===== src/rtl/dac_spi_rx_if.sv =====
// Bundle of serial-link pins and shadow-register outputs for dac_spi_rx.
// The slave modport is the receiver; the master modport drives the link and reads the outputs.
interface dac_spi_rx_if #(
  parameter int DATA_WIDTH = 24,
  parameter int CODE_WIDTH = 16
);
  logic                  sync_i;
  logic                  sclk_i;
  logic                  sdi_i;
  logic [DATA_WIDTH-1:0] data_o;
  logic [CODE_WIDTH-1:0] code_o;
  logic [1:0]            pd_o;
  logic                  valid_o;
  logic                  frame_err_o;
  logic                  busy_o;
  logic [7:0]            frame_cnt_o;

  modport slave (
    input  sync_i, sclk_i, sdi_i,
    output data_o, code_o, pd_o, valid_o, frame_err_o, busy_o, frame_cnt_o
  );

  modport master (
    output sync_i, sclk_i, sdi_i,
    input  data_o, code_o, pd_o, valid_o, frame_err_o, busy_o, frame_cnt_o
  );
endinterface


===== src/rtl/dac_spi_rx.sv =====
// SYNC-framed serial receiver: oversamples SYNC/SCLK/SDI in the clk_i domain and
// keeps a DAC-style shadow register of the last complete frame.
module dac_spi_rx #(
  parameter int DATA_WIDTH  = 24,
  parameter int CODE_WIDTH  = 16,
  parameter int SYNC_STAGES = 2
) (
  input  logic         clk_i,
  input  logic         arst_i,
  dac_spi_rx_if.slave  bus
);
  localparam int CNT_W = $clog2(DATA_WIDTH + 1);
  localparam logic [CNT_W-1:0] LAST_BIT = CNT_W'(DATA_WIDTH - 1);

  typedef enum logic [1:0] {WAIT_HIGH, IDLE, SHIFT, DONE} state_t;

  logic [SYNC_STAGES-1:0] sync_sr_q, sclk_sr_q, sdi_sr_q;
  logic                   sync_prev_q, sclk_prev_q;
  logic                   sclk_fall_q, sync_fall_q, sync_rise_q, sdi_q;
  logic                   sync_s, sclk_s, sdi_s;

  state_t                 state_q, state_d;
  logic [CNT_W-1:0]       cnt_q, cnt_d;
  logic [DATA_WIDTH-1:0]  shift_q, shift_d;
  logic [DATA_WIDTH-1:0]  data_q, data_d;
  logic [7:0]             frame_cnt_q, frame_cnt_d;
  logic                   valid_q, valid_d;
  logic                   err_q, err_d;

  assign sync_s = sync_sr_q[SYNC_STAGES-1];
  assign sclk_s = sclk_sr_q[SYNC_STAGES-1];
  assign sdi_s  = sdi_sr_q[SYNC_STAGES-1];

  // SYNC resets low so a frame already running at reset release is never mistaken for idle.
  always_ff @(posedge clk_i or posedge arst_i) begin
    if (arst_i) begin
      sync_sr_q   <= '0;
      sclk_sr_q   <= '1;
      sdi_sr_q    <= '0;
      sync_prev_q <= 1'b0;
      sclk_prev_q <= 1'b1;
      sclk_fall_q <= 1'b0;
      sync_fall_q <= 1'b0;
      sync_rise_q <= 1'b0;
      sdi_q       <= 1'b0;
    end else begin
      sync_sr_q   <= {sync_sr_q[SYNC_STAGES-2:0], bus.sync_i};
      sclk_sr_q   <= {sclk_sr_q[SYNC_STAGES-2:0], bus.sclk_i};
      sdi_sr_q    <= {sdi_sr_q[SYNC_STAGES-2:0], bus.sdi_i};
      sync_prev_q <= sync_s;
      sclk_prev_q <= sclk_s;
      sclk_fall_q <= sclk_prev_q & ~sclk_s;
      sync_fall_q <= sync_prev_q & ~sync_s;
      sync_rise_q <= ~sync_prev_q & sync_s;
      sdi_q       <= sdi_s;
    end
  end

  always_ff @(posedge clk_i or posedge arst_i) begin
    if (arst_i) begin
      state_q     <= WAIT_HIGH;
      cnt_q       <= '0;
      shift_q     <= '0;
      data_q      <= '0;
      frame_cnt_q <= '0;
      valid_q     <= 1'b0;
      err_q       <= 1'b0;
    end else begin
      state_q     <= state_d;
      cnt_q       <= cnt_d;
      shift_q     <= shift_d;
      data_q      <= data_d;
      frame_cnt_q <= frame_cnt_d;
      valid_q     <= valid_d;
      err_q       <= err_d;
    end
  end

  always_comb begin
    state_d     = state_q;
    cnt_d       = cnt_q;
    shift_d     = shift_q;
    data_d      = data_q;
    frame_cnt_d = frame_cnt_q;
    valid_d     = 1'b0;
    err_d       = 1'b0;
    unique case (state_q)
      WAIT_HIGH: if (sync_s) state_d = IDLE;
      IDLE: begin
        if (sync_fall_q) begin
          state_d = SHIFT;
          cnt_d   = '0;
          shift_d = '0;
        end
      end
      SHIFT: begin
        // The SCLK edge wins over a coincident SYNC rise, so a last-bit/SYNC-rise tie is a good frame.
        if (sclk_fall_q) begin
          shift_d = {shift_q[DATA_WIDTH-2:0], sdi_q};
          cnt_d   = cnt_q + 1'b1;
          if (cnt_q == LAST_BIT) begin
            data_d      = {shift_q[DATA_WIDTH-2:0], sdi_q};
            frame_cnt_d = frame_cnt_q + 8'd1;
            valid_d     = 1'b1;
            state_d     = sync_rise_q ? IDLE : DONE;
          end else if (sync_rise_q) begin
            state_d = IDLE;
            err_d   = 1'b1;
          end
        end else if (sync_rise_q) begin
          state_d = IDLE;
          err_d   = 1'b1;
        end
      end
      DONE: if (sync_rise_q) state_d = IDLE;
      default: state_d = WAIT_HIGH;
    endcase
  end

  assign bus.data_o      = data_q;
  assign bus.code_o      = data_q[CODE_WIDTH-1:0];
  assign bus.pd_o        = data_q[CODE_WIDTH+1:CODE_WIDTH];
  assign bus.valid_o     = valid_q;
  assign bus.frame_err_o = err_q;
  assign bus.busy_o      = (state_q == SHIFT);
  assign bus.frame_cnt_o = frame_cnt_q;
endmodule


===== src/flat_wrapper.sv =====
// flat-port wrapper written by rule: the top's interface ports become plain ports
module dac_spi_rx_flat 
#(
  parameter int DATA_WIDTH  = 24,
  parameter int CODE_WIDTH  = 16,
  parameter int SYNC_STAGES = 2
)
  (clk_i, arst_i, bus_sync_i, bus_sclk_i, bus_sdi_i, bus_data_o, bus_code_o, bus_pd_o, bus_valid_o, bus_frame_err_o, bus_busy_o, bus_frame_cnt_o);
  dac_spi_rx_if #(.DATA_WIDTH(DATA_WIDTH), .CODE_WIDTH(CODE_WIDTH)) bus_i ();
  input  logic clk_i;
  input  logic arst_i;
  input wire logic [$bits(bus_i.sync_i)-1:0] bus_sync_i;
  input wire logic [$bits(bus_i.sclk_i)-1:0] bus_sclk_i;
  input wire logic [$bits(bus_i.sdi_i)-1:0] bus_sdi_i;
  output wire logic [$bits(bus_i.data_o)-1:0] bus_data_o;
  output wire logic [$bits(bus_i.code_o)-1:0] bus_code_o;
  output wire logic [$bits(bus_i.pd_o)-1:0] bus_pd_o;
  output wire logic [$bits(bus_i.valid_o)-1:0] bus_valid_o;
  output wire logic [$bits(bus_i.frame_err_o)-1:0] bus_frame_err_o;
  output wire logic [$bits(bus_i.busy_o)-1:0] bus_busy_o;
  output wire logic [$bits(bus_i.frame_cnt_o)-1:0] bus_frame_cnt_o;
  assign bus_i.sync_i = bus_sync_i;
  assign bus_i.sclk_i = bus_sclk_i;
  assign bus_i.sdi_i = bus_sdi_i;
  assign bus_data_o = bus_i.data_o;
  assign bus_code_o = bus_i.code_o;
  assign bus_pd_o = bus_i.pd_o;
  assign bus_valid_o = bus_i.valid_o;
  assign bus_frame_err_o = bus_i.frame_err_o;
  assign bus_busy_o = bus_i.busy_o;
  assign bus_frame_cnt_o = bus_i.frame_cnt_o;
  dac_spi_rx #(.DATA_WIDTH(DATA_WIDTH), .CODE_WIDTH(CODE_WIDTH), .SYNC_STAGES(SYNC_STAGES)) u_core (.clk_i(clk_i), .arst_i(arst_i), .bus(bus_i));
endmodule

===== config.mk =====
export PLATFORM = ihp-sg13g2
export DESIGN_NAME = dac_spi_rx_flat
export DESIGN_NICKNAME = d
export VERILOG_FILES = /design/src/rtl/dac_spi_rx_if.sv /design/src/rtl/dac_spi_rx.sv /design/src/flat_wrapper.sv
export SDC_FILE = /design/constraint.sdc
export NUM_CORES = 1
export LEC_CHECK = 0
export ABC_CLOCK_PERIOD_IN_PS = 2160
export BUFFER_PORTS_ARGS = -buffer_cell sg13g2_buf_2
export CAP_MARGIN = 10
export CORE_ASPECT_RATIO = 2
export CORE_UTILIZATION = 40
export CTS_BUF_LIST = sg13g2_buf_4 sg13g2_buf_8
export DETAILED_ROUTE_END_ITERATION = 16
export PLACE_DENSITY = 0.65
export SYNTH_ARGS = -nofsm -noshare
export SYNTH_HDL_FRONTEND = slang
export SYNTH_SLANG_ARGS = --single-unit

===== constraint.sdc =====
create_clock -name clk_i -period 2.16 [get_ports clk_i]
set_clock_uncertainty 0.2 [all_clocks]
set_input_delay 0.54 -clock clk_i [delete_from_list [all_inputs] [get_ports clk_i]]
set_output_delay 0.54 -clock clk_i [all_outputs]
set_load 0.02 [all_outputs]

Word-level counts from Yosys, hierarchy flattened:

Cells that the tools add are included.

* add/subtract/negate cells: 2
* eq/ne operators: 7
* multiplexer cells: 20
* bitwise gates (word level): 6
* reduce and logical (&&, ||, !) cells: 5

Operators by type and width (count)
* $mux W23: 2
* $pmux W23 S2: 1
* $mux W2: 6
* $mux W5: 2
* $pmux W5 S2: 1
* $add A8 B1 Y8 const B: 1
* $pmux W2 S4: 1
* $mux W1: 7
* $ne A2 B1 Y1 const B: 3
* $reduce_and A3 Y1: 2
* $add A5 B1 Y5 const B: 1
* $eq A5 B5 Y1 const B: 1
* $eq A2 B2 Y1 const B: 2
* $and A1 B1 Y1: 3
* $not A1 Y1: 3
* $eq A2 B1 Y1 const B: 1
* $logic_not A2 Y1: 1
* $reduce_and A2 Y1: 1
* $reduce_bool A2 Y1: 1

* register bits after elaboration: 76
* logic and storage cells: 56

Longest topological paths before layout:

Gate-level depths: netlist of run 1.

* word-level depth: 4
* mapped depth: 7
* depth with buffers taken out: 5

Worst setup path before layout of run 1:

Ideal clock, no wire load.

* path kind: register to register
* start: register u_core.state_q[0]
* end: register u_core.frame_cnt_q[5] (netlist: u_core.bus.frame_cnt_o[5])
* setup time: 0.125 ns
* arrival time: 0.914 ns
* required time: 1.835 ns
* slack: 0.922 ns
* stages on the path, launching flop included: 6
* path buffers: 1
* period minus slack after synthesis: 1.238 ns
* cell sequence: dfrbpq_1 -> nand2b_2 -> nor3_2 -> buf_8 -> nand3_1 -> xnor2_1

* longest elaborated chain between the ends: 2

Ends and longest elaborated chain
* from (decl): RTL line dac_spi_rx.sv:22 `state_t state_q, state_d;`
* from (signal assigned): RTL line dac_spi_rx.sv:69 `state_q <= state_d;`
* $eq A2 B2 Y1: RTL line dac_spi_rx.sv:87 `unique case (state_q)`
* $reduce_and A3 Y1 (no source line)
* to (signal assigned): RTL line dac_spi_rx.sv:73 `frame_cnt_q <= frame_cnt_d;`
* to (decl): RTL line dac_spi_rx.sv:26 `logic [7:0] frame_cnt_q, frame_cnt_d;`

No other way between the ends.
A chain may end at the register's enable or synchronous reset.

Worst setup path in the final report of run 1:

* start: register u_core.state_q[0]
* end: output port bus_busy_o

* longest elaborated chain between the ends: 1

Ends and longest elaborated chain
* $eq A2 B2 Y1: RTL line dac_spi_rx.sv:125 `assign bus.busy_o = (state_q == SHIFT);`
* to (decl): RTL line flat_wrapper.sv:20 `output wire logic [$bits(bus_i.busy_o)-1:0] bus_busy_o;`

No other way between the ends.

==> summary by stage, run 1 <==
CTS
TritonCTS built the clock tree. The count of cells resized by post-cts repair is 0. The longest clock path from root to sink contains 2 buffers. In this run, post-CTS hold repair placed 4 buffers. The cell sitting at the root of the clock tree is a sg13g2_buf_8. The post-CTS setup buffer count is 0.

The clock insertion delay at the later pin of the skew report is 0.23 ns. After clock tree synthesis, the clock-pin slew on the worst setup and hold paths is 0.03 ns. Clock tree synthesis found a total of 76 sinks. Counting the buffers created by CTS gives 17. The deepest level of the CTS H-tree is 4.

Status
The run finished, with violations left. The final reports fail on fanout limit.

Drt
The DRC marker count from the first detailed-route iteration is 94. The detail-routed net length per standard cell is 25.8 um. The detail-routed via count per cell is 5.74. The first detailed-routing pass took 4 iterations. In the routed design, unresolved DRC markers number 0.

The detailed-route wire length is 8090 um. The routed layout has 1796 vias. The count of nets left with antenna violations once routing finished came out at 0.

STA
The transition time of the tightest slew-check pin is 0.270 ns. The total of endpoints with negative setup slack in the final report is 0. The number of max-fanout violations in the final report is 1. Of the available clock period, the critical path in the final layout requires 70.0%. Static timing analysis puts the maximum clock frequency at 0.661 GHz. The clock period could shrink to 1.51 ns. The final count of hold timing violations is 0. The count of pins over their slew limit is 0.

Setup repair after global routing left no endpoint under its margin. Headroom to the max-slew limit came out at 89.2%. Summed over all failing endpoints, the final setup total negative slack is 0 ns.

Layout
For this run, the post-layout net count is 316. The proportion of layout cells with a drive suffix above 1 is 26.8%. The post-synthesis to final-layout area growth is 17.7%. 0 antenna diodes ended up in the layout.

For this run, the number of standard cells in the final layout without fillers is 313. The design area is 0.00633 sq mm. The count of fill cells added during filler insertion is 736. In the layout the commonest cells are sg13g2_dfrbpq_1, sg13g2_buf_2, sg13g2_inv_1. The commonest non-fill, non-tap cell in the layout is sg13g2_dfrbpq_1.

Placed design
The cell area after placement is 0.00584 sq mm. Routability-driven placement finished with a final weighted congestion of 0.476. Detailed placement ended at an HPWL of 6130 um. The total placed cells including tap cells is 288. Input and output buffers added on the ports amount to 57.

Synth
The fraction of post-synthesis cell area in the top cell type by area is 69.3%. After synthesis, the mean cell area works out to 23.3 sq um. The synthesized flop and latch total is 76. Ranked by total cell area, the synthesized netlist is headed by sg13g2_dfrbpq_1, sg13g2_mux2_1, sg13g2_a22oi_1. The total of warnings raised by yosys is 1. The gate count after technology mapping is 231. The largest total area in the synthesized netlist belongs to sg13g2_dfrbpq_1. Synthesis produced a netlist with a net count of 236. For this run, the register share of the synthesized area comes to 69.3%. The mapped netlist covers 0.00537 sq mm. Counting distinct cell types in the post-synthesis netlist gives 26.

Min path
The worst hold-check path type is reg -> reg. The startpoint of the most critical hold path is u_core.sdi_sr_q[0]. The worst hold path passes through 0 cells. The endpoint of the worst hold path is u_core.sdi_sr_q[1].

Pwr
In this run the static leakage power is 452 nW. The power density over the cells is 480 mW/mm^2. The part of the power in combinational logic is 3.8%. The internal power of the cells totals 0.00258 W.

The net switching component of the power is 0.000456 W. IR analysis of the VDD net gives a maximum drop of 14.0 mV. The switching power share of the total is 15.0%. The portion of total power attributed to the clock network is 30.7%. The sequential share of power is 65.5%.

Floorplan
The number of top-level pins is 58. The die outline area is 0.0233 sq mm. The die is 199 um tall.

For this configuration, the core starts out at a cell density of 41.5%. The placeable core region is 0.0130 sq mm. The tap cell instance count is 0.

The number of rows created at floorplan is 42. The die is 117 um wide.

Setup path
The worst-path maximum fanout is 8. Among cell families on the critical path, the largest total delay comes from flip-flops. On the critical path, the stage with the largest delay is an instance of sg13g2_dfrbpq_1.

The critical path in this run is classified as reg -> out. Walking the worst path, the cells encountered are nand2b_2 -> inv_1 -> buf_2. The worst path buffer plus inverter count is 2. The delay contributed by the slowest stage of the critical path is 0.19 ns.

STA classifies the critical path endpoint as an output port. For the worst setup path, the data arrival time is 0.77 ns. At the worst endpoint, the required time is 1.42 ns.

The number of cell instances on the worst register-to-register path is 5. Setup slack on the worst reg-to-reg path comes out at 0.68 ns. The worst register-to-register path begins at u_core.state_q[0]. In this run the worst setup path begins at u_core.state_q[0]. The endpoint identified for the worst register-to-register timing path is u_core.bus.frame_cnt_o[3].

The launching element type of the critical path is a register.

Run
Max-cap violations in this run came to 0.

GRT
The first-pass GRT wire length is 13100 um. Entering global routing, the biggest net connects 17 pins. The initial antenna violation count is 0.

The via count of the first global-routing pass is 1935. Global routing consumed, over all layers together, 5.28% of the routing resources. Global routing finished with a remaining overflow of 0.
[worst max-delay path by stage]
stage,slack (ns),to,depth (start not counted)
after floorplan,0.55,u_core.bus.data_o[0],1
after global placement,0.66,u_core.shift_q[12],4
after detailed placement,0.64,u_core.bus.data_o[8],4
after CTS,0.62,bus_busy_o,3
after global routing,0.52,u_core.bus.frame_cnt_o[7],5
final,0.65,bus_busy_o,3
[synth_stat cells]
master	instances
sg13g2_a21oi_1	2
sg13g2_xnor2_1	7
sg13g2_and4_2	1
sg13g2_nand2b_1	1
sg13g2_nand3_1	5
sg13g2_a22oi_1	23
sg13g2_nand2_1	5
sg13g2_mux2_2	6
sg13g2_dfrbpq_1	76
sg13g2_buf_8	3
sg13g2_nor2b_1	3
sg13g2_and3_1	1
sg13g2_o21ai_1	9
sg13g2_buf_2	3
sg13g2_mux2_1	18
sg13g2_nor3_2	1
sg13g2_nand2b_2	1
sg13g2_xor2_1	1
sg13g2_and2_1	3
sg13g2_nor2_1	3
sg13g2_a21o_1	1
sg13g2_buf_1	21
sg13g2_nand3b_1	3
sg13g2_nand4_1	2
sg13g2_inv_1	28
sg13g2_nor3_1	4
[power by group through the flow]
stage / logic [W] / registers [W] / clock network, W
2_1_floorplan: 0.0000778 / 0.00200 / 0
3_3_place_gp: 0.000110 / 0.00200 / 0
3_5_place_dp: 0.000113 / 0.00200 / 0
4_1_cts: 0.000118 / 0.00199 / 0.000953
5_1_grt: 0.000130 / 0.00199 / 0.00101
6_report: 0.000116 / 0.00199 / 0.000932
[registers in the layout (all words and copies together), names as in the netlist, 2 cells and up]
signal	flops
u_core.sync_sr_q	2
u_core.cnt_q	5
u_core.bus.data_o	24
u_core.sdi_sr_q	2
u_core.sclk_sr_q	2
u_core.state_q	2
u_core.bus.frame_cnt_o	8
u_core.shift_q	23
[per-stage QoR]
stage                     worst slack (ns)  total power, W  hold WS (ns)  utilization [%]
after floorplan                      0.551         0.00207       -0.0164                -
after global placement               0.660         0.00211       -0.0155             45.1
after detailed placement             0.640         0.00212       -0.0158             45.1
after CTS                            0.622         0.00306        0.0162             48.8
after global routing                 0.521         0.00313       0.00859             48.8
final                                0.648         0.00303       0.00319             48.8
[area by class of cell]
type	instances	area [sq um]	share of cell area, %
sequential	76	3720	58.8
multi-input combinational	100	1250	19.7
timing repair buffer	88	778	12.3
clock buffer	17	401	6.34
inverter	28	154	2.44
clock inverter	4	21.8	0.344
[cell families (layout without fill, tap and decap cells)]
| family | Yosys count | after routing | share of synthesized area (%) |
|---|---|---|---|
| and+or+nand+nor | 33 | 33 | 6.01 |
| muxes | 24 | 24 | 8.31 |
| buffers and inverters | 55 | 137 | 7.50 |
| AOI/OAI and AO/OA | 35 | 35 | 6.74 |
| xor gates and xnor gates | 8 | 8 | 2.16 |
| DFF | 76 | 76 | 69.3 |
[metal layers]
| metal | GRT usage (%) | wire, um | vias to the layer above |
|---|---|---|---|
| Metal5 | 0 | 0 | - |
| Metal4 | 0 | 104 | 0 |
| Metal1 | - | - | 997 |
| Metal2 | 14.8 | 4720 | 777 |
| Metal3 | 7.33 | 3270 | 22 |
Power figures use the tool's default switching activity.
==> run 2, diff against run 1 <==
--- a/config.mk
+++ b/config.mk
@@ -5,14 +5,15 @@
 export SDC_FILE = /design/constraint.sdc
 export NUM_CORES = 1
 export LEC_CHECK = 0
-export ABC_CLOCK_PERIOD_IN_PS = 2160
+export ABC_AREA = 1
+export ABC_CLOCK_PERIOD_IN_PS = 1580
 export BUFFER_PORTS_ARGS = -buffer_cell sg13g2_buf_2
 export CAP_MARGIN = 10
 export CORE_ASPECT_RATIO = 2
 export CORE_UTILIZATION = 40
 export CTS_BUF_LIST = sg13g2_buf_4 sg13g2_buf_8
 export DETAILED_ROUTE_END_ITERATION = 16
-export PLACE_DENSITY = 0.65
+export PLACE_DENSITY = 0.62
 export SYNTH_ARGS = -nofsm -noshare
 export SYNTH_HDL_FRONTEND = slang
 export SYNTH_SLANG_ARGS = --single-unit
==> constraint.sdc (replaced) <==
create_clock -name clk_i -period 1.58 [get_ports clk_i]
set_clock_uncertainty 0.2 [all_clocks]
set_input_delay 0.395 -clock clk_i [delete_from_list [all_inputs] [get_ports clk_i]]
set_output_delay 0.395 -clock clk_i [all_outputs]
set_load 0.02 [all_outputs]
==> summary by stage, run 2 <==
Status
The run finished, with violations left. The final reports fail on hold timing, fanout limit.

Floorplan
The number of rows created at floorplan is 43 (+2.4%). The placeable core region came to 0.0133 sq mm (+3.0%). The die outline area is 0.0235 sq mm (+1.1%).

The number of top-level pins is 58 (unchanged). The die outline height is 200 um (+0.61%). The tap cell instance count is 0 (unchanged). The effective utilization at floorplan was 40.9% (-0.60 points).

The die span in x is 118 um (+0.52%).

Setup path
The startpoint-to-endpoint class of the critical path is reg -> out. The required time reported for the critical path endpoint came to 0.98 ns (-0.44 ns). The worst-path maximum fanout was 8 (unchanged). The arrival time of data at the critical path endpoint is 0.81 ns (+0.04 ns). STA classifies the critical path startpoint as a register. The worst setup path is captured at an output port.

Placed design
The final weighted congestion of routability-driven global placement is 0.504 (+5.8%). The count of port buffers added during placement is 57 (unchanged). The cell area after placement is 0.00601 sq mm (+2.9%). The detailed-placement wirelength estimate is 6500 um (+6.1%).

STA
The number of max-fanout violations in the final report is 1 (unchanged). The final count of hold timing violations is 1 (+1). The count of pins over their slew limit is 0 (unchanged).

The post-route setup TNS is 0 ns (unchanged). The final cycle utilization of the critical path is 89.1%. The transition time of the tightest slew-check pin is 0.280 ns (+0.0103 ns).

The tightest slew margin relative to the limit is 88.8% (-0.41 points). The worst hold slack after final layout is -0.00153 ns (-0.00473 ns). The smallest clock period supported by the final layout is computed as 1.41 ns. The total of endpoints with negative setup slack in the final report was 0 (unchanged).

Derived from the worst setup path, the maximum achievable clock frequency is 0.711 GHz. Setup repair after global routing left no endpoint under its margin.

CTS
The maximum number of buffers from clock root to sink is 2 (unchanged). The total clock buffers created by CTS is 17 (unchanged). The count of cells resized by post-cts repair is 0 (unchanged). The clock slew seen by the registers of the worst setup and hold paths came to 0.03 ns (about the same).

The clock insertion delay at the later pin of the skew report was 0.23 ns (about the same). TritonCTS built the clock tree. Clock tree synthesis selected as its root buffer the cell sg13g2_buf_8. The clock net sink count came to 76 (unchanged). The deepest level of the CTS H-tree is 4 (unchanged).

Synth
The count of unique library cells instantiated by Yosys came to 19 (-27%). The most used flip-flop cell after synthesis is sg13g2_dfrbpq_1. The post-synthesis net count is 290 (+23%). The sequential cell area fraction in the yosys report is 68.3% (-1.0 points).

The post-synthesis cell type with the largest combined area is sg13g2_dfrbpq_1. By area the synthesized netlist is led by sg13g2_dfrbpq_1, sg13g2_o21ai_1, sg13g2_nand2_1. The most frequently used cell type in the post-synthesis netlist is sg13g2_dfrbpq_1. The total of warnings raised by yosys is 1 (unchanged). The average cell area after synthesis is 19.1 sq um (-18%).

The post-synthesis cell area is 0.00545 sq mm (+1.5%). The gate count after technology mapping is 285 (+23%). The synthesized flop and latch total was 76 (unchanged). Ranked by instance count, the synthesized netlist is headed by sg13g2_dfrbpq_1, sg13g2_nand2_1, sg13g2_o21ai_1.

The fraction of post-synthesis cell area in the top cell type by area came to 68.3% (-1.0 points).

Pwr
The power density over the cells is 650 mW/mm^2 (+36%). The highest ir drop seen on vdd is 3.85 mV (-72%). The static power due to leakage is 463 nW (+2.4%).

GRT
The via count of the first global-routing pass is 2165 (+12%). The total congestion overflow is 0 (unchanged). The Metal2 usage in global routing is 15.3% (+0.50 points). The peak-usage layer in the global routing report is Metal2.

The first-pass GRT wire length is 13800 um (+5.8%). The initial antenna violation count was 0 (unchanged). The Metal3 track utilization from global routing is 7.66% (+0.33 points). The Metal4 demand-to-capacity share in global routing is 0% (unchanged). The largest net degree at the start of global routing is 17 (unchanged).

The total routing usage reported by global routing is 5.48% (+0.20 points).

Drt
The routed length on Metal3 is 3340 um (+2.3%). The detail-routed net length per standard cell is 23.2 um (-10%). The detailed-route wire length is 8620 um (+6.5%). The routed via count was 2051 (+14%).

The post-route Metal2 wirelength is 5190 um (+10%). The Metal4 routed wirelength is 82 um (-21%). The final antenna-violating net count is 0 (unchanged).

The detail-routed via count per cell is 5.53 (-3.7%). The DRC marker count from the first detailed-route iteration is 100 (+6.4%). The number of remaining DRC errors is 0 (unchanged).

The first-pass detailed-route iteration total is 4 (unchanged).

Layout
Compared with the post-synthesis result, the final layout area differs by 18.8%. The number of flip-flops under the largest register name is 24 (unchanged). The count of fill cells added during filler insertion is 788 (+7.1%). The design area was 0.00648 sq mm (+2.4%). The proportion of layout cells with a drive suffix above 1 is 24.3% (-2.6 points). The net count of the finished layout is 374 (+18%). The library cells used most frequently in the layout, excluding fill and tap cells, are sg13g2_dfrbpq_1, sg13g2_buf_2, sg13g2_nand2_1. The commonest non-fill, non-tap cell in the layout is sg13g2_dfrbpq_1. The antenna diode instance count is 0 (unchanged).

Min path
The worst hold path belongs to the class reg -> reg.

Run
The max-cap violation count is 0 (unchanged).
-- run 2: changes by cell type after synthesis, sizes merged, moves of 3 or more --
| cell | delta |
|---|---|
| a21oi | +11 |
| o21ai | +38 |
| a22oi | -23 |
| xnor2 | -3 |
| and2 | -3 |
| nand3b | -3 |
| mux2 | -20 |
| nand3 | +3 |
| nand2 | +51 |
| inv | +4 |
| nor2b | +4 |
-- run 2: cell type report --
class | count | area (sq um) | area share, %
multi-input cells | 150 | 1330 | 20.5
repair buffers | 92 | 826 | 12.7
clock buffers | 17 | 401 | 6.19
clock inverters | 4 | 21.8 | 0.336
flip-flops and latches | 76 | 3720 | 57.5
inverters | 32 | 180 | 2.77
-- run 2: critical path, stage by stage, from the launching register on --
cell	delay, ns
sg13g2_dfrbpq_1	0.17
sg13g2_inv_1	0.06
sg13g2_nand2_2	0.10
sg13g2_inv_2	0.12
sg13g2_buf_2	0.13
-- run 2: power by group --
group	total [W]	switching, W	internal, W
combinational	0.000213	0.000146	0.0000670
sequential	0.00273	0.0000309	0.00270
clock	0.00127	0.000485	0.000789
total	0.00421	0.000662	0.00355
-- run 2: kinds of logic after synthesis --
group | Yosys count | synth area share, %
AO/OA/AOI/OAI | 60 | 9.98
XOR/XNOR | 4 | 1.06
AND/OR/NAND/NOR | 82 | 12.0
multiplexers | 4 | 1.33
buffers and inverters | 59 | 7.39
flip-flops | 76 | 68.3
-- run 2: per-stage QoR --
| step | setup slack [ns] | power, W | utilization, % | hold slack (ns) | cells |
|---|---|---|---|---|---|
| 2_1_floorplan | 0.116 | 0.00288 | - | -0.0164 | 285 |
| 3_3_place_gp | 0.247 | 0.00295 | 45.0 | -0.0150 | 347 |
| 3_5_place_dp | 0.196 | 0.00296 | 45.0 | -0.0158 | 347 |
| 4_1_cts | 0.143 | 0.00424 | 48.6 | 0.00294 | 371 |
| 5_1_grt | 0.0608 | 0.00435 | 48.6 | 0.0136 | 371 |
| 6_report | 0.173 | 0.00421 | 48.6 | -0.00153 | 371 |
-- run 2: worst paths after layout --
path	from	to	slack [ns]	cells after the start
setup / recovery	u_core.state_q[0]	bus_busy_o	0.17	4
max in group asynchronous	arst_i	u_core.bus.data_o[16]	0.61	4
min in group asynchronous	arst_i	u_core.sclk_prev_q	0.24	2
setup reg to reg	u_core.cnt_q[0]	u_core.bus.data_o[15]	0.18	6
hold reg to reg	u_core.sync_sr_q[0]	u_core.sync_sr_q[1]	-0.002	0
hold / removal	u_core.sync_sr_q[0]	u_core.sync_sr_q[1]	-0.002	0
-- run 2: routing by layer --
metal	vias to the layer above	part of all wire, %
Metal1	1132	-
Metal2	900	60
Metal3	19	39
Metal4	0	0.95
Metal5	-	0
-- run 2: what timing repair did --
item | CTS | global route
setup buffers | 0 | 0
hold endpoints to repair | 3 | 0
hold buffers | 3 | 0
==> run 3, diff against run 2 <==
--- a/config.mk
+++ b/config.mk
@@ -5,7 +5,6 @@
 export SDC_FILE = /design/constraint.sdc
 export NUM_CORES = 1
 export LEC_CHECK = 0
-export ABC_AREA = 1
 export ABC_CLOCK_PERIOD_IN_PS = 1580
 export BUFFER_PORTS_ARGS = -buffer_cell sg13g2_buf_2
 export CAP_MARGIN = 10
==> summary by stage, run 3 (synthesis results as in run 1) <==
Status
The run finished, with violations left. The final reports fail on hold timing, fanout limit.

STA
The post-layout worst setup margin is 0.183 ns (+0.0103 ns). Setup repair after global routing left no endpoint under its margin. The tightest slew margin relative to the limit is 91.8% (+3.0 points). The count of pins over their slew limit came to 0 (unchanged). The final cycle utilization of the critical path is 88.4% (-0.65 points). The final critical delay including setup and external delays came to 1.40 ns (-0.0103 ns).

The number of max-fanout violations in the final report came to 1 (unchanged). The post-route setup TNS is 0 ns (unchanged). The achievable frequency was 0.716 GHz (+0.74%). The final count of hold timing violations is 1 (unchanged). The transition time of the tightest slew-check pin came to 0.206 ns (-0.0749 ns). The total of endpoints with negative setup slack in the final report is 0 (unchanged). The worst hold slack after final layout was -0.0000936 ns (+0.00144 ns).

Layout
The antenna diode instance count is 0 (unchanged). Leaving out fill and tap cells, the most frequent cell in the layout is sg13g2_dfrbpq_1. The count of fill cells added during filler insertion was 734 (-6.9%).

The post-synthesis to final-layout area growth is 19.4%. The top cell types in the final layout, fill and taps aside, are sg13g2_dfrbpq_1, sg13g2_buf_2, sg13g2_inv_1. The number of flip-flops under the largest register name is 24 (unchanged). The proportion of layout cells with a drive suffix above 1 was 30.0% (+5.7 points). The net count of the finished layout is 320 (-14%).

Setup path
For this design, the slowest cell found on the critical path is sg13g2_dfrbpq_1. The delay contributed by the slowest stage of the critical path is 0.19 ns (+0.02 ns). The launching element type of the critical path is a register. The critical path goes through nand2b_2 -> inv_1 -> buf_2.

The required time reported for the critical path endpoint is 0.98 ns (about the same). The number of cell instances on the worst register-to-register path is 5 (-1). The cell count along the critical path is 3 (-1).

The setup path with the least slack is of type reg -> out. The timing startpoint of the critical path is u_core.state_q[0]. The arrival time of data at the critical path endpoint is 0.80 ns (about the same). The worst path buffer plus inverter count is 2 (-1). The worst register-to-register path begins at u_core.cnt_q[0]. The endpoint kind of the worst setup timing path is an output port. The setup slack of the worst register-to-register path is 0.20 ns (+0.02 ns). The worst-path maximum fanout was 8 (unchanged).

The top cell family by delay on the critical path is buffers and inverters. The worst reg2reg path endpoint is u_core.bus.data_o[1]. The end point of the critical path is bus_busy_o.

Floorplan
The die outline area is 0.0233 sq mm (-1.1%). The number of top-level pins is 58 (unchanged). The effective utilization at floorplan is 41.5% (+0.60 points). The tap cell instance count was 0 (unchanged). The number of rows created at floorplan was 42 (-2.3%). The die outline height is 199 um (-0.60%). The die span in x was 117 um (-0.52%). The placeable core region came to 0.0130 sq mm (-2.9%).

CTS
The clock tree from TritonCTS is done. The maximum number of buffers from clock root to sink is 2 (unchanged). The total clock buffers created by CTS is 17 (unchanged). The post-CTS setup buffer count is 0 (unchanged).

The clock slew seen by the registers of the worst setup and hold paths is 0.03 ns (about the same). The root buffer cell chosen for the clock tree is sg13g2_buf_8. The clock net sink count is 76 (unchanged). The clock insertion delay at the later pin of the skew report is 0.23 ns (about the same). The deepest level of the CTS H-tree is 4 (unchanged).

Drt
The first-pass detailed-route iteration total is 4 (unchanged). The routed via count is 1804 (-12%). The final antenna-violating net count came to 0 (unchanged).

The number of remaining DRC errors is 0 (unchanged). The DRC marker count from the first detailed-route iteration was 91 (-9.0%). The detailed-route wire length is 8060 um (-6.5%).

The detail-routed via count per cell was 5.69 (+2.9%). The detail-routed net length per standard cell came to 25.4 um (+9.5%).

Pwr
The portion of total power attributed to the clock network was 30.6% (+0.4 points). The static power due to leakage is 448 nW (-3.1%). The sequential share of power is 65.3% (+0.6 points). The power consumption is 0.00415 W (-1.4%). The net switching component of the power was 0.000621 W (-6.2%). The cell-internal power was 0.00353 W (-0.50%).

The switching power share of the total is 14.9% (-0.77 points). The part of the power in combinational logic came to 4.1% (-1.0 points). The highest ir drop seen on vdd is 8.02 mV (+110%). The power density over the cells was 647 mW/mm^2 (-0.49%).

Placed design
The count of port buffers added during placement is 57 (unchanged). The detailed-placement wirelength estimate came to 5990 um (-7.9%). The final weighted congestion of routability-driven global placement is 0.506 (+0.32%). The post-place setup slack is 0.186 ns (-0.00973 ns).

GRT
The largest net degree at the start of global routing came to 17 (unchanged). The total routing usage reported by global routing is 5.18% (-0.30 points). The initial antenna violation count is 0 (unchanged). The first-pass GRT wire length is 13000 um (-6.1%). The total congestion overflow is 0 (unchanged). The via count of the first global-routing pass is 1939 (-10%).

Run
The max-cap violation count is 0 (unchanged).

Min path
The worst hold-check path type is reg -> reg.
-- run 3: cell types whose count changed in the layout (fill, tap and decap cells not counted), moves of 4 or more --
cell / previous run / this run
sg13g2_mux2_2: 0 / 6
sg13g2_mux2_1: 4 / 18
sg13g2_a21oi_1: 13 / 2
sg13g2_nor2b_1: 7 / 3
sg13g2_a22oi_1: 0 / 23
sg13g2_nand2_1: 53 / 5
sg13g2_o21ai_1: 47 / 9
-- run 3: worst reg2reg max path: cells and delay by family, from the launching register on --
family	cells	stage delay, ns
AND/OR/NAND/NOR	2	0.27
buffers and inverters	2	0.31
flip-flops	1	0.25
multiplexers	1	0.22
-- run 3: repair_timing --
item	4_1_cts	5_1_grt
endpoints found under the hold margin	4	0
resized for setup	0	0
hold buffers	4	0
-- run 3: how the worst min path moves through the flow --
stage / start / slack [ns] / end / cells after the start
after floorplan: u_core.sclk_sr_q[0] / -0.02 / u_core.sclk_sr_q[1] / 0
after global placement: u_core.sclk_sr_q[0] / -0.02 / u_core.sclk_sr_q[1] / 0
after detailed placement: u_core.sync_sr_q[0] / -0.01 / u_core.sync_sr_q[1] / 0
after CTS: u_core.sclk_sr_q[1] / 0.003 / u_core.sclk_prev_q / 0
after global routing: u_core.sclk_sr_q[1] / 0.02 / u_core.sclk_prev_q / 0
final: u_core.sclk_sr_q[1] / -0.00009 / u_core.sclk_prev_q / 0
-- run 3: final cells by class --
cell class | count | area (sq um) | area share (%)
Clock buffer | 17 | 401 | 6.25
Multi-Input combinational cell | 100 | 1250 | 19.4
Timing Repair Buffer | 92 | 871 | 13.6
Inverter | 28 | 154 | 2.40
Sequential cell | 76 | 3720 | 58.0
Clock inverter | 4 | 21.8 | 0.339
-- run 3: stage by stage --
stage               util [%]  hold slack [ns]  cell area, sq um  cells
floorplan                  -          -0.0164              5380    231
global placement        45.8          -0.0157              5930    292
detailed placement      45.8          -0.0144              5930    292
CTS                     49.6          0.00325              6420    317
global route            49.6           0.0163              6420    317
finish                  49.6       -0.0000936              6420    317
-- run 3: routing by layer --
metal | wire, um | GRT usage (%)
Metal2 | 4670 | 13.7
Metal3 | 3300 | 7.36
Metal4 | 96 | 0.616
Metal5 | 0 | 0
-- run 3: power groups by stage --
stage	registers, W	clock network (W)	logic, W
global placement	0.00273	0	0.000162
finish	0.00271	0.00127	0.000170
global route	0.00272	0.00137	0.000190
detailed placement	0.00274	0	0.000165
floorplan	0.00273	0	0.000106
CTS	0.00271	0.00130	0.000173
